## config.mk

```make
export PLATFORM = asap7
export DESIGN_NAME = pwm_multi_unit
export DESIGN_NICKNAME = d
export VERILOG_FILES = /design/src/rtl/pwm_multi_unit.sv
export SDC_FILE = /design/constraint.sdc
export NUM_CORES = 1
export LEC_CHECK = 0
export BUFFER_PORTS_ARGS = -buffer_cell BUFx2_ASAP7_75t_R
export CAP_MARGIN = 10
export CORE_ASPECT_RATIO = 0.5
export CORE_MARGIN = 1
export CORE_UTILIZATION = 40
export CORNER = BC
export CTS_CLUSTER_DIAMETER = 15
export CTS_CLUSTER_SIZE = 14
export DETAILED_ROUTE_END_ITERATION = 7
export GPL_TIMING_DRIVEN = 0
export PLACE_DENSITY = 0.7
export SYNTH_ARGS = -nofsm -noshare
export SYNTH_HDL_FRONTEND = slang
export SYNTH_SLANG_ARGS = --single-unit
```

## constraint.sdc

```tcl
# times in ps, capacitances in fF
create_clock -name pwm_clk -period 440 [get_ports pwm_clk]
set_input_delay 44 -clock pwm_clk [delete_from_list [all_inputs] [get_ports pwm_clk]]
set_output_delay 44 -clock pwm_clk [all_outputs]
set_load 5 [all_outputs]
```

## src/rtl/pwm_multi_unit.sv

```systemverilog
`default_nettype none
// ============================================================================
//  Module   : pwm_multi_unit
//  Purpose  : Multi-channel PWM generator. One shared prescaler and period
//             counter drive NUM_CH compare channels, each with its own duty,
//             enable and polarity. Period, duty, enable, polarity (and mode)
//             are held in shadow registers that only change at a period
//             boundary, so reprogramming never produces a runt pulse.
//  Options  : PWM_CENTER_ALIGN_EN - when defined, adds up/down
//             (center-aligned) counting selected by pwm_center. When it is
//             not defined, pwm_center is ignored and only edge-aligned
//             counting exists.
//  Ports    : pwm_clk, pwm_reset (sync, active high), pwm_en (run enable)
//             pwm_range    - period top value
//             pwm_prescale - counter advances every pwm_prescale+1 clocks
//             pwm_value    - packed duties, channel i at [i*CNT_WIDTH +: CNT_WIDTH]
//             pwm_ch_en    - per-channel output enable
//             pwm_polarity - per-channel invert and inactive level
//             pwm_center   - center-aligned mode select
//             pwm_load     - request shadow update at next period boundary
//             pwm_out      - registered PWM outputs
//             pwm_period   - one-cycle pulse after each period boundary
//             pwm_load_ack - one-cycle pulse when shadows are updated
//             pwm_count    - current counter value
//  Revision : 1.0 - initial release
// ============================================================================
module pwm_multi_unit #(
  parameter int NUM_CH      = 4,
  parameter int CNT_WIDTH   = 16,
  parameter int PRESC_WIDTH = 8
) (
  input  logic                        pwm_clk,
  input  logic                        pwm_reset,
  input  logic                        pwm_en,
  input  logic [CNT_WIDTH-1:0]        pwm_range,
  input  logic [PRESC_WIDTH-1:0]      pwm_prescale,
  input  logic [NUM_CH*CNT_WIDTH-1:0] pwm_value,
  input  logic [NUM_CH-1:0]           pwm_ch_en,
  input  logic [NUM_CH-1:0]           pwm_polarity,
  input  logic                        pwm_center,
  input  logic                        pwm_load,
  output logic [NUM_CH-1:0]           pwm_out,
  output logic                        pwm_period,
  output logic                        pwm_load_ack,
  output logic [CNT_WIDTH-1:0]        pwm_count
);

  localparam logic [CNT_WIDTH-1:0]   CNT_ZERO  = '0;
  localparam logic [CNT_WIDTH-1:0]   CNT_ONE   = CNT_WIDTH'(1);
  localparam logic [PRESC_WIDTH-1:0] PRESC_ONE = PRESC_WIDTH'(1);

  logic [PRESC_WIDTH-1:0]      presc_cnt;
  logic [CNT_WIDTH-1:0]        cnt;
  logic [CNT_WIDTH-1:0]        cnt_next;
  logic                        load_pending;
  logic [CNT_WIDTH-1:0]        range_s;
  logic [NUM_CH*CNT_WIDTH-1:0] value_s;
  logic [NUM_CH-1:0]           ch_en_s;
  logic [NUM_CH-1:0]           pol_s;
  logic [NUM_CH-1:0]           out_bits;
  logic [NUM_CH-1:0]           out_next;
  logic                        period_pulse;
  logic                        ack_pulse;
  logic                        tick;
  logic                        boundary;
  logic                        do_load;

  // >= rather than == so that lowering pwm_prescale below the running
  // prescaler value ticks at once instead of wrapping the whole range.
  assign tick    = (presc_cnt >= pwm_prescale);
  assign do_load = boundary && (load_pending || pwm_load);

`ifdef PWM_CENTER_ALIGN_EN
  localparam logic [0:0] DIR_UP   = 1'b0;
  localparam logic [0:0] DIR_DOWN = 1'b1;

  logic [0:0] dir_state;
  logic [0:0] dir_next;
  logic       center_s;

  // Direction state register.
  always_ff @(posedge pwm_clk) begin
    if (pwm_reset || !pwm_en) begin
      dir_state <= DIR_UP;
    end else if (tick) begin
      dir_state <= dir_next;
    end
  end

  // Next count / direction and boundary detect; applied only on tick.
  always_comb begin
    boundary = 1'b0;
    cnt_next = cnt;
    dir_next = dir_state;
    if (center_s) begin
      if (range_s == CNT_ZERO) begin
        // Degenerate range: counter parks at 0 and every tick ends a period.
        boundary = tick;
        cnt_next = CNT_ZERO;
        dir_next = DIR_UP;
      end else if (dir_state == DIR_UP) begin
        if (cnt >= range_s) begin
          cnt_next = cnt - CNT_ONE;
          dir_next = DIR_DOWN;
        end else begin
          cnt_next = cnt + CNT_ONE;
        end
      end else begin
        if (cnt == CNT_ZERO) begin
          // Bottom of the down slope: 0 is visited once per period.
          boundary = tick;
          cnt_next = CNT_ONE;
          dir_next = DIR_UP;
        end else begin
          cnt_next = cnt - CNT_ONE;
        end
      end
    end else begin
      dir_next = DIR_UP;
      if (cnt == range_s) begin
        boundary = tick;
        cnt_next = CNT_ZERO;
      end else begin
        cnt_next = cnt + CNT_ONE;
      end
    end
  end

  always_ff @(posedge pwm_clk) begin
    if (pwm_reset) begin
      center_s <= 1'b0;
    end else if (!pwm_en || do_load) begin
      center_s <= pwm_center;
    end
  end
`else
  logic unused_center;
  assign unused_center = pwm_center;

  always_comb begin
    boundary = 1'b0;
    cnt_next = cnt + CNT_ONE;
    if (cnt == range_s) begin
      boundary = tick;
      cnt_next = CNT_ZERO;
    end
  end
`endif

  // Per-channel compare against the live counter and current shadows.
  genvar ch;
  generate
    for (ch = 0; ch < NUM_CH; ch++) begin : g_ch
      logic raw;
      assign raw          = (cnt < value_s[ch*CNT_WIDTH +: CNT_WIDTH]);
      assign out_next[ch] = ch_en_s[ch] ? (raw ^ pol_s[ch]) : pol_s[ch];
    end
  endgenerate

  always_ff @(posedge pwm_clk) begin
    if (pwm_reset) begin
      presc_cnt    <= '0;
      cnt          <= '0;
      load_pending <= 1'b0;
      range_s      <= '0;
      value_s      <= '0;
      ch_en_s      <= '0;
      pol_s        <= '0;
      out_bits     <= '0;
      period_pulse <= 1'b0;
      ack_pulse    <= 1'b0;
    end else if (!pwm_en) begin
      // Stopped: shadows track the inputs so a restart uses fresh settings.
      presc_cnt    <= '0;
      cnt          <= '0;
      load_pending <= 1'b0;
      range_s      <= pwm_range;
      value_s      <= pwm_value;
      ch_en_s      <= pwm_ch_en;
      pol_s        <= pwm_polarity;
      out_bits     <= pol_s;
      period_pulse <= 1'b0;
      ack_pulse    <= 1'b0;
    end else begin
      presc_cnt    <= tick ? '0 : presc_cnt + PRESC_ONE;
      if (tick) begin
        cnt <= cnt_next;
      end
      out_bits     <= out_next;
      period_pulse <= boundary;
      ack_pulse    <= do_load;
      if (do_load) begin
        range_s      <= pwm_range;
        value_s      <= pwm_value;
        ch_en_s      <= pwm_ch_en;
        pol_s        <= pwm_polarity;
        load_pending <= 1'b0;
      end else if (pwm_load) begin
        load_pending <= 1'b1;
      end
    end
  end

  assign pwm_out      = out_bits;
  assign pwm_period   = period_pulse;
  assign pwm_load_ack = ack_pulse;
  assign pwm_count    = cnt;

endmodule
`default_nettype wire

```

==> results.py, run 1 <==
metrics = {
    "outcome": {
        "status": "complete, no violations",
    },
    "critical_path": {
        "arrival_ps": 341,
        "cp-end-kind": "flip-flop",
        "endpoint": "value_s[11]",
        "startpoint": "pwm_count[12]",
        "required_ps": 492,
        "cp_max_fo": 10,
        "crit_path_start_kind": "flip-flop",
        "crit_slowest_cell": "DFFHQNx1",
        "critPathBufInv": 3,
        "crit_family": "simple AND/OR/NAND/NOR gates",
        "max_stage_delay_ps": 36,
        "r2r_slack_ps": 151,
        "crit_type": "reg -> reg",
        "cp_num_cells": 11,
        "cpMostUsedCell": "BUFx4f",
        "r2r_end": "value_s[11]",
        "r2r_cells": 11,
        "cp_cell_sequence": "BUFx3 -> XOR2x2 -> OR4x1 -> OR5x1 -> OR3x1 -> NOR2x1 -> AOI21x1 -> BUFx4f -> BUFx4f -> NAND2x1 -> OA211x2",
        "r2r-start": "pwm_count[12]",
    },
    "route": {
        "routed-wl-m4_um": 187,
        "ant_nets": 0,
        "first_pass_iters": 4,
        "vias": 6929,
        "viasPerCell": 7.47,
        "drt-wirelength-per-cell_um": 2.34,
        "drc": 0,
        "drt_iter0_drc": 111,
        "m3_length_mm": 1.00,
        "wl_mm": 2.17,
        "wl_m2_um": 885,
    },
    "floorplan": {
        "die_x_um": 23.3,
        "die_height_um": 12.6,
        "die_area_um2": 294,
        "num_rows": 39,
        "start_util_pct": 40.6,
        "core_area_um2": 223,
        "ios": 123,
    },
    "grt": {
        "grt_pass1_vias": 6439,
        "grt_pass1_wl_mm": 3.26,
        "gr-total-overflow": 0,
        "grt_max_degree": 17,
        "grtUsageTotal_pct": 8.93,
    },
    "clocking": {
        "clk_path_buf_depth": 2,
        "postCtsSetupBuffers": 0,
        "numCtsBuffers": 17,
        "htree_levels": 4,
        "clock_sinks": 119,
        "root_buffer": "BUFx4",
        "clk_latency_ps": 63,
        "clk_pin_slew_worst_paths_ps": 12,
        "cts_tree": "done",
    },
    "synthesis": {
        "ys_types": 34,
        "netlist_top_cells_area": "DFFHQNx1 (38%), OA211x2 (14%), NAND2x1 (9.8%)",
        "post-synth-top-count-cell": "DFFHQNx1",
        "synth_top_area_cell": "DFFHQNx1",
        "syn-mean-instance-area_um2": 0.142,
        "synth_top_area_share_pct": 38.3,
        "synth-seq-area-share_pct": 38.3,
        "synth_top_flop_cell": "DFFHQNx1",
        "ys_top_cells_by_count": "DFFHQNx1 (119), OA211x2 (110), NAND2x1 (102), XNOR2x2 (40), BUFx2 (31)",
        "netlist_instances": 636,
        "synthArstFlopShare_pct": 0,
        "synth_fp_nets": 737,
        "syn_area_um2": 90.6,
        "ys_seq_elements": 119,
        "yosysWarnings": 1,
    },
    "place": {
        "portBuffers": 121,
        "gp_congestion": 0.582,
        "dpl.hpwl_mm": 1.67,
        "placed_cells": 835,
        "dpl_cell_area_um2": 102,
    },
    "power_and_ir_drop": {
        "power_frac_comb_pct": 13.9,
        "pwr-share-seq_pct": 42.4,
        "p_int_mw": 0.822,
        "power_switching_mw": 0.257,
        "swShare_pct": 23.8,
        "pwr-share-clk_pct": 43.8,
        "power_density_nw_per_um2": 9700,
        "peakVddDrop_mv": 3.18,
        "power.leakage_nw": 74.4,
    },
    "final_layout": {
        "drive_gt1_share_pct": 58.4,
        "fillers": 1149,
        "layout.nets": 939,
        "area_delta_synth_final_pct": 22.8,
        "diodes": 0,
        "multi_input_area_um2": 51.1,
        "fin_area_um2": 111,
        "fin_cells": 927,
        "seq_area_um2": 34.7,
    },
    "timing": {
        "fin_crit_sh_pct": 65.7,
        "slew_headroom_pct": 81.5,
        "hold_violations": 0,
        "worstMarginPinSlew_ps": 59.1,
        "fmax_mhz": 3460,
        "setup_violations": 0,
        "rsz0062_at_grt": "false",
        "tns_ps": 0,
        "finalClockSkew_ps": 5.00,
        "min_period_ps": 289,
        "hold_slack_ps": 3.28,
        "slew_viol_final": 0,
    },
    "worst_hold_path": {
        "hp-class": "in -> reg",
        "hold_depth": 2,
    },
    "flow_run": {
        "drv_cap": 0,
    },
}
-- sequential cells by signal (all words and copies together) (netlist names) --
name          count
ch_en_s           4
load_pending      1
pol_s             4
presc_cnt         8
pwm_count        16
pwm_load_ack      1
pwm_out           4
pwm_period        1
range_s          16
value_s          64
-- power groups by stage --
stage / Sequential [mW] / Combinational [mW] / Clock, mW
floorplan: 0.464 / 0.105 / 0
global placement: 0.468 / 0.136 / 0
detailed placement: 0.468 / 0.137 / 0
CTS: 0.457 / 0.138 / 0.475
global route: 0.459 / 0.156 / 0.490
finish: 0.457 / 0.150 / 0.473
-- worst reg2reg max path, stage delays in order, from the launching register on --
cell	delay, ps
DFFHQNx1	36
BUFx3	24
XOR2x2	24
OR4x1	26
OR5x1	27
OR3x1	23
NOR2x1	16
AOI21x1	19
BUFx4f	26
BUFx4f	23
NAND2x1	14
OA211x2	21
-- layout by cell type (no fill, tap or decap), drive strengths merged, types with 6 or more instances in the layout --
master / instances
AND3: 19
OA211: 110
INV: 31
OA21: 13
OA22: 9
DFFHQN: 119
BUF: 253
AO22: 21
AND2: 16
OAI21: 9
AND4: 9
XOR2: 20
AO21: 11
OR3: 11
MAJ: 9
OR2: 13
XNOR2: 42
OR4: 6
NAND2: 102
-- what timing repair did --
action,in CTS,in global routing
resized for setup,0,0
hold buffers,1,61
endpoints found under the hold margin,1,61
endpoints found under the setup margin,0,0
-- kinds of logic (layout without fill, tap and decap cells) --
kind of cell | after synthesis | after routing | share of synthesized area (%)
simple gates | 186 | 186 | 18.6
compound gates | 189 | 189 | 25.4
buf+inv | 71 | 284 | 5.34
xor+xnor | 62 | 62 | 11.0
flops | 119 | 119 | 38.3
fa+ha+maj | 9 | 9 | 1.30
-- metal layers --
metal | track usage [%] | part of all wire (%)
M7 | 0 | 0
M6 | 0 | 0
M5 | 3.17 | 4.3
M4 | 3.19 | 8.6
M3 | 16.7 | 46
M2 | 20.9 | 41
-- layout make-up --
class	instances	share of cell area (%)
multi-input cells	446	45.9
plain buffers	45	3.31
clock buffers	25	4.22
repair buffers	183	12.0
inverters	26	1.03
well taps	78	2.04
flip-flops and latches	119	31.2
clock inverters	5	0.354
-- worst min path at each step --
| stage | start | to |
|---|---|---|
| floorplan | pwm_en | pwm_period |
| global placement | presc_cnt[5] | presc_cnt[5] |
| detailed placement | load_pending | load_pending |
| CTS | pwm_value[47] | value_s[47] |
| global route | pwm_polarity[3] | pol_s[3] |
| finish | pwm_polarity[3] | pol_s[3] |
-- per-stage QoR --
step	util [%]	worst slack, ps	total power [mW]
2_1_floorplan	-	172	0.569
3_3_place_gp	45.5	150	0.604
3_5_place_dp	45.5	148	0.605
4_1_cts	47.8	156	1.07
5_1_grt	49.8	145	1.10
6_report	49.8	151	1.08
(Power assumes the default switching activity.)
==> run 2, diff against run 1 <==
==> constraint.sdc (replaced) <==
# times in ps, capacitances in fF
create_clock -name pwm_clk -period 270 [get_ports pwm_clk]
set_input_delay 27 -clock pwm_clk [delete_from_list [all_inputs] [get_ports pwm_clk]]
set_output_delay 27 -clock pwm_clk [all_outputs]
set_load 5 [all_outputs]
==> run 2 against run 1 <==
Net effect: hold slack better by 1.1 ps; maximum frequency is 5.7% higher; setup slack worse by 150 ps; critical endpoint is now value_s[53]; clock-buffer cell count did not move; total power grew 69%; sequential share of layout area fell by 3.3 points; utilization increased by 6.0 points; the flow now finishes with violations (negative setup slack); largest cell class unchanged; via count increased by 11%.
==> results.py, run 2 (synthesis gave the netlist of run 1 again) <==
metrics = {
    "worst_hold_path": {
        "hold_end": "pwm_out[3]",
        "hp-start": "pwm_reset",
        "hold_depth": 4,
        "hp-class": "in -> reg",
    },
    "final_layout": {
        "layout.nets": 1083,
        "largest_reg_flops": 64,
        "area_delta_synth_final_pct": 37.7,
        "top_register": "value_s",
        "drive_gt1_share_pct": 66.4,
        "mostFrequentLayoutCells": "BUFx2 (328), DFFHQNx1 (117), OA211x2 (110)",
        "layout_commonest_cell": "BUFx2",
        "diodes": 0,
    },
    "timing": {
        "worstMarginPinSlew_ps": 58.6,
        "fin_crit_sh_pct": 101,
        "min_period_ps": 273,
        "hold_violations": 0,
        "finalClockSkew_ps": 5.11,
        "setup_ws_ps": -3.49,
        "tns_ps": -75.0,
        "slew_viol_final": 0,
        "fmax_mhz": 3660,
        "hold_slack_ps": 4.37,
        "slew_headroom_pct": 81.7,
        "setup_violations": 50,
        "rsz0062_at_grt": "true",
    },
    "critical_path": {
        "required_ps": 321,
        "cp_cell_sequence": "BUFx6f -> XOR2x2 -> OR4x1 -> OR5x1 -> OR3x1 -> NOR2x2 -> AOI21x1 -> BUFx6f -> BUFx12f -> NAND2x1 -> OA211x2",
        "crit_slowest_cell": "DFFHQNx1",
        "arrival_ps": 325,
        "r2r_end": "value_s[53]",
        "cpMostUsedCell": "BUFx6f",
        "r2r_cells": 11,
        "cp_max_fo": 7,
        "cp-end-kind": "flip-flop",
        "crit_type": "reg -> reg",
        "max_stage_delay_ps": 38,
        "crit_path_start_kind": "flip-flop",
        "r2r_slack_ps": -3,
        "r2r-start": "pwm_count[15]",
    },
    "clocking": {
        "numCtsBuffers": 17,
        "clk_latency_ps": 63,
        "cts_tree": "done",
        "clk_path_buf_depth": 2,
        "clk_pin_slew_worst_paths_ps": 11,
        "root_buffer": "BUFx4",
        "clock_sinks": 119,
        "htree_levels": 4,
    },
    "power_and_ir_drop": {
        "power_mw": 1.82,
        "power.leakage_nw": 85.8,
        "peakVddDrop_mv": 5.25,
        "power_density_nw_per_um2": 14600,
    },
    "route": {
        "ant_nets": 0,
        "wl_m2_um": 925,
        "drc": 0,
        "drt_iter0_drc": 144,
        "m3_length_mm": 1.09,
        "viasPerCell": 7.19,
        "drt-wirelength-per-cell_um": 2.20,
        "first_pass_iters": 4,
        "routed-wl-m4_um": 233,
        "wl_mm": 2.36,
        "vias": 7704,
    },
    "floorplan": {
        "die_height_um": 12.6,
        "core_area_um2": 223,
        "die_x_um": 23.3,
        "die_area_um2": 294,
        "num_rows": 39,
        "ios": 123,
        "start_util_pct": 40.6,
    },
    "place": {
        "gp_congestion": 0.582,
        "portBuffers": 121,
        "dpl.hpwl_mm": 1.67,
    },
    "outcome": {
        "failed_checks": "negative setup slack",
        "status": "complete, but fails checks",
    },
    "grt": {
        "grtUsageTotal_pct": 9.51,
        "gr-total-overflow": 0,
        "grt_max_degree": 17,
        "grt_pass1_vias": 7435,
        "grt_pass1_wl_mm": 3.54,
    },
    "flow_run": {
        "drv_cap": 0,
    },
}
==> run 2: changes by cell type in the layout (fill, tap and decap cells not counted), sizes merged <==
cell  previous run  this run
BUF            253       397
==> run 2: area by class of cell <==
class / count / area [um^2]
sequential: 119 / 34.7
tap: 78 / 2.27
timing repair buffer: 330 / 24.8
multi-input combinational: 446 / 52.0
inverter: 26 / 1.17
clock inverter: 5 / 0.394
fill: 1112 / 98.6
buffer: 42 / 4.71
clock buffer: 25 / 4.69
==> run 2: how the worst max path moves through the flow <==
stage / endpoint / depth (start not counted) / from
after detailed placement: value_s[11] / 11 / pwm_count[4]
final: value_s[53] / 11 / pwm_count[15]
after global placement: value_s[47] / 11 / pwm_count[15]
after global routing: range_s[8] / 11 / pwm_count[15]
after CTS: value_s[11] / 11 / pwm_count[4]
after floorplan: pwm_count[15] / 8 / presc_cnt[0]
==> run 2: where the power goes <==
| part | internal [mW] | switching, mW |
|---|---|---|
| Combinational | 0.197 | 0.107 |
| Clock | 0.483 | 0.288 |
| Sequential | 0.704 | 0.0430 |
==> run 2: routing by layer <==
layer  vias up  GRT usage (%)  share of wire [%]
M1        2964              -                  -
M2        4125           22.0                 39
M3         491           18.5                 46
M4         124           2.89                9.9
M5           0           3.17                4.5
M6           0              0                  0
M7           -              0                  0
==> run 2: metrics by stage <==
| stage | setup WS (ps) | utilization, % | instance area [um^2] | std cells |
|---|---|---|---|---|
| floorplan | 1.54 | - | 90.6 | 636 |
| global placement | -15.5 | 45.5 | 102 | 835 |
| detailed placement | -15.9 | 45.5 | 102 | 835 |
| CTS | -1.02 | 54.0 | 121 | 1048 |
| global route | -7.15 | 55.9 | 125 | 1071 |
| finish | -3.49 | 55.9 | 125 | 1071 |
==> run 2: worst max-delay path: cells and delay by family (launching register included) <==
kind	cells	cell delay, ps
AND/OR/NAND/NOR	5	97
flip-flops	1	38
AO/OA/AOI/OAI	2	43
buffers and inverters	3	58
XOR/XNOR	1	20
==> run 2: timing repair <==
item	4_1_cts	5_1_grt
pin swaps	3	18
gates cloned	1	7
gates resized for setup	17	52
setup endpoints to repair	84	85
hold buffers	176	5
setup buffers	6	14
hold endpoints to repair	94	4
==> run 3, diff against run 2 <==
--- a/config.mk
+++ b/config.mk
@@ -5,6 +5,7 @@
 export SDC_FILE = /design/constraint.sdc
 export NUM_CORES = 1
 export LEC_CHECK = 0
+export ABC_AREA = 1
 export BUFFER_PORTS_ARGS = -buffer_cell BUFx2_ASAP7_75t_R
 export CAP_MARGIN = 10
 export CORE_ASPECT_RATIO = 0.5
@@ -15,7 +16,8 @@
 export CTS_CLUSTER_SIZE = 14
 export DETAILED_ROUTE_END_ITERATION = 7
 export GPL_TIMING_DRIVEN = 0
-export PLACE_DENSITY = 0.7
+export PLACE_DENSITY = 0.68
+export REMOVE_ABC_BUFFERS = 1
 export SYNTH_ARGS = -nofsm -noshare
 export SYNTH_HDL_FRONTEND = slang
 export SYNTH_SLANG_ARGS = --single-unit
==> run 3 against run 2 <==
Net effect: the flow now finishes without violations; combinational power is 20% higher; total power is 14% higher; first-iteration DRC count is 23% lower; register-to-register slack better by 11 ps; clock skew is 0.72 ps lower; cell count is 30% higher; highest routed layer unchanged; setup slack better by 11 ps.
==> results.py, run 3 <==
metrics = {
    "timing": {
        "setup_violations": 0,
        "rsz0062_at_grt": "false",
        "fmax_mhz": 3800,
        "tns_ps": 0,
        "worstMarginPinSlew_ps": 126,
        "slew_viol_final": 0,
        "setup_ws_ps": 7.15,
        "slew_headroom_pct": 60.6,
        "hold_violations": 0,
        "min_period_ps": 263,
        "hold_slack_ps": 1.54,
        "finalClockSkew_ps": 4.39,
        "fin_crit_sh_pct": 97.4,
    },
    "clocking": {
        "clk_pin_slew_worst_paths_ps": 10,
        "clk_path_buf_depth": 2,
        "root_buffer": "BUFx8",
        "cts_tree": "done",
        "htree_levels": 4,
        "numCtsBuffers": 17,
        "clk_latency_ps": 59,
        "clock_sinks": 119,
    },
    "route": {
        "drt-wirelength-per-cell_um": 1.83,
        "drt_iter0_drc": 111,
        "ant_nets": 0,
        "vias": 9276,
        "wl_mm": 2.54,
        "drc": 0,
        "first_pass_iters": 4,
        "viasPerCell": 6.68,
    },
    "grt": {
        "grtUsageTotal_pct": 8.20,
        "grt_pass1_vias": 9215,
        "grt_pass1_wl_mm": 4.17,
        "gr-total-overflow": 0,
        "grt_max_degree": 41,
    },
    "synthesis": {
        "yosys.area_share.simple_pct": 28.8,
        "netlist_top_cells_area": "DFFHQNx1 (28%), NAND3x1 (12%), OAI21x1 (12%)",
        "ys_seq_elements": 119,
        "synth-seq-area-share_pct": 28.2,
        "syn-mean-instance-area_um2": 0.125,
        "post-synth-top-count-cell": "INVx1",
        "yosysWarnings": 1,
        "synth_top_flop_cell": "DFFHQNx1",
        "synthArstFlopShare_pct": 0,
        "synth_compound_area_share_pct": 26.7,
        "syn_area_um2": 123,
        "ys_types": 28,
        "synth_comb_area_leader": "simple AND/OR/NAND/NOR gates",
        "yosys.area_share.adder_pct": 0.639,
        "ys_top_cells_by_count": "INVx1 (138), OAI21x1 (128), DFFHQNx1 (119), AOI21x1 (118), NAND2x1 (101)",
        "synth_top_area_cell": "DFFHQNx1",
        "synth_xor_area_share_pct": 6.77,
        "synth_top_area_share_pct": 28.2,
        "netlist_instances": 986,
    },
    "power_and_ir_drop": {
        "power_density_nw_per_um2": 13200,
        "power_switching_mw": 0.554,
        "peakVddDrop_mv": 6.46,
        "swShare_pct": 26.6,
        "p_int_mw": 1.53,
        "pwr-share-clk_pct": 47.5,
        "pwr-share-seq_pct": 34.9,
        "power.leakage_nw": 106,
        "power_frac_comb_pct": 17.6,
    },
    "floorplan": {
        "ios": 123,
        "die_x_um": 26.8,
        "num_rows": 45,
        "die_height_um": 14.4,
        "start_util_pct": 40.9,
        "die_area_um2": 386,
        "core_area_um2": 301,
    },
    "flow_run": {
        "drv_cap": 0,
    },
    "final_layout": {
        "layout_commonest_cell": "BUFx2",
        "mostFrequentLayoutCells": "BUFx2 (299), INVx1 (137), OAI21x1 (128)",
        "diodes": 0,
        "layout.nets": 1387,
        "fin_area_um2": 157,
        "top_register": "value_s",
        "fin_cells": 1389,
        "drive_gt1_share_pct": 37.9,
        "area_delta_synth_final_pct": 27.8,
        "largest_reg_flops": 64,
    },
    "critical_path": {
        "cp_max_fo": 19,
        "crit_family": "simple AND/OR/NAND/NOR gates",
        "cp_cell_sequence": "XNOR2x2 -> NAND2x1 -> NOR2x1 -> NAND2x1 -> NOR2x1 -> NAND3x2 -> BUFx16f -> BUFx16f -> BUFx6f -> NAND3x1 -> AOI21x1",
        "crit_path_start_kind": "flip-flop",
        "crit_type": "reg -> reg",
        "crit_slowest_cell": "DFFHQNx1",
        "required_ps": 314,
        "arrival_ps": 307,
        "critPathBufInv": 3,
        "max_stage_delay_ps": 45,
        "cp-end-kind": "flip-flop",
    },
    "place": {
        "portBuffers": 121,
        "pre_cts_slack_ps": -78.3,
        "dpl.hpwl_mm": 1.82,
        "gp_congestion": 0.528,
        "dpl_cell_area_um2": 135,
        "placed_cells": 1149,
    },
    "worst_hold_path": {
        "hp-class": "in -> reg",
    },
    "outcome": {
        "status": "complete, no violations",
    },
}
==> run 3: cell types whose count changed in the layout (fill, tap and decap cells not counted), moves of 20 or more <==
cell	before	now
BUFx2	328	299
NAND3x1	0	94
BUFx16f	0	30
OAI21x1	9	128
INVx1	24	137
OA211x2	110	7
AOI21x1	4	118
NOR2x1	3	84
AO22x1	21	1
==> run 3: power by group through the flow <==
stage	registers (mW)	logic [mW]	clock network, mW
after floorplan	0.740	0.214	0
after global placement	0.743	0.328	0
after detailed placement	0.743	0.307	0
after CTS	0.727	0.364	0.996
after global routing	0.728	0.382	1.02
final	0.727	0.366	0.989
==> run 3: cell type report <==
cell class	instances	area, um^2
multi-input combinational	664	77.7
inverter	140	6.18
sequential	119	34.9
clock buffer	26	6.31
timing repair buffer	344	29.2
clock inverter	6	0.437
fill	1459	144
tap	90	2.62
==> run 3: what timing repair did <==
action                                 4_1_cts  5_1_grt
hold buffers                               179        0
pin swaps                                    1        4
setup endpoints to repair                  106       35
gates resized for setup                     11        6
endpoints found under the hold margin       88        0
setup buffers                                8       21
==> run 3: cells by family after synthesis <==
group	Yosys count
adder cells (fa/ha/maj)	6
XOR/XNOR	52
flip-flops	119
buffers and inverters	203
AO/OA/AOI/OAI	282
AND/OR/NAND/NOR	324
==> run 3: worst register-to-register path, stage by stage (launching register included) <==
cell and delay, ps:
DFFHQNx1 45, XNOR2x2 29, NAND2x1 10, NOR2x1 11, NAND2x1 15, NOR2x1 18
NAND3x2 20, BUFx16f 20, BUFx16f 35, BUFx6f 20, NAND3x1 16, AOI21x1 11
==> run 3: layer usage <==
metal	wire length [um]	share of wire, %	vias up	GRT usage (%)
M2	964	38	5013	16.9
M1	-	-	3790	-
M5	130	5.1	0	3.17
M4	125	4.9	118	1.85
M3	1320	52	355	17.7
M6	0	0	0	0
M7	0	0	-	0
==> run 3: worst paths after layout <==
kind	from	end	slack [ps]	depth (start not counted)
setup / recovery	range_s[10]	value_s[27]	7	11
hold / removal	pwm_reset	value_s[43]	2	2
setup reg to reg	range_s[10]	value_s[27]	7	11
hold reg to reg	pwm_count[13]	pwm_count[13]	41	1
==> run 3: through the flow <==
step                power (mW)  utilization, %
floorplan                0.954               -
global placement          1.07            43.1
detailed placement        1.05            44.7
CTS                       2.09            51.6
global route              2.13            52.3
finish                    2.08            52.3
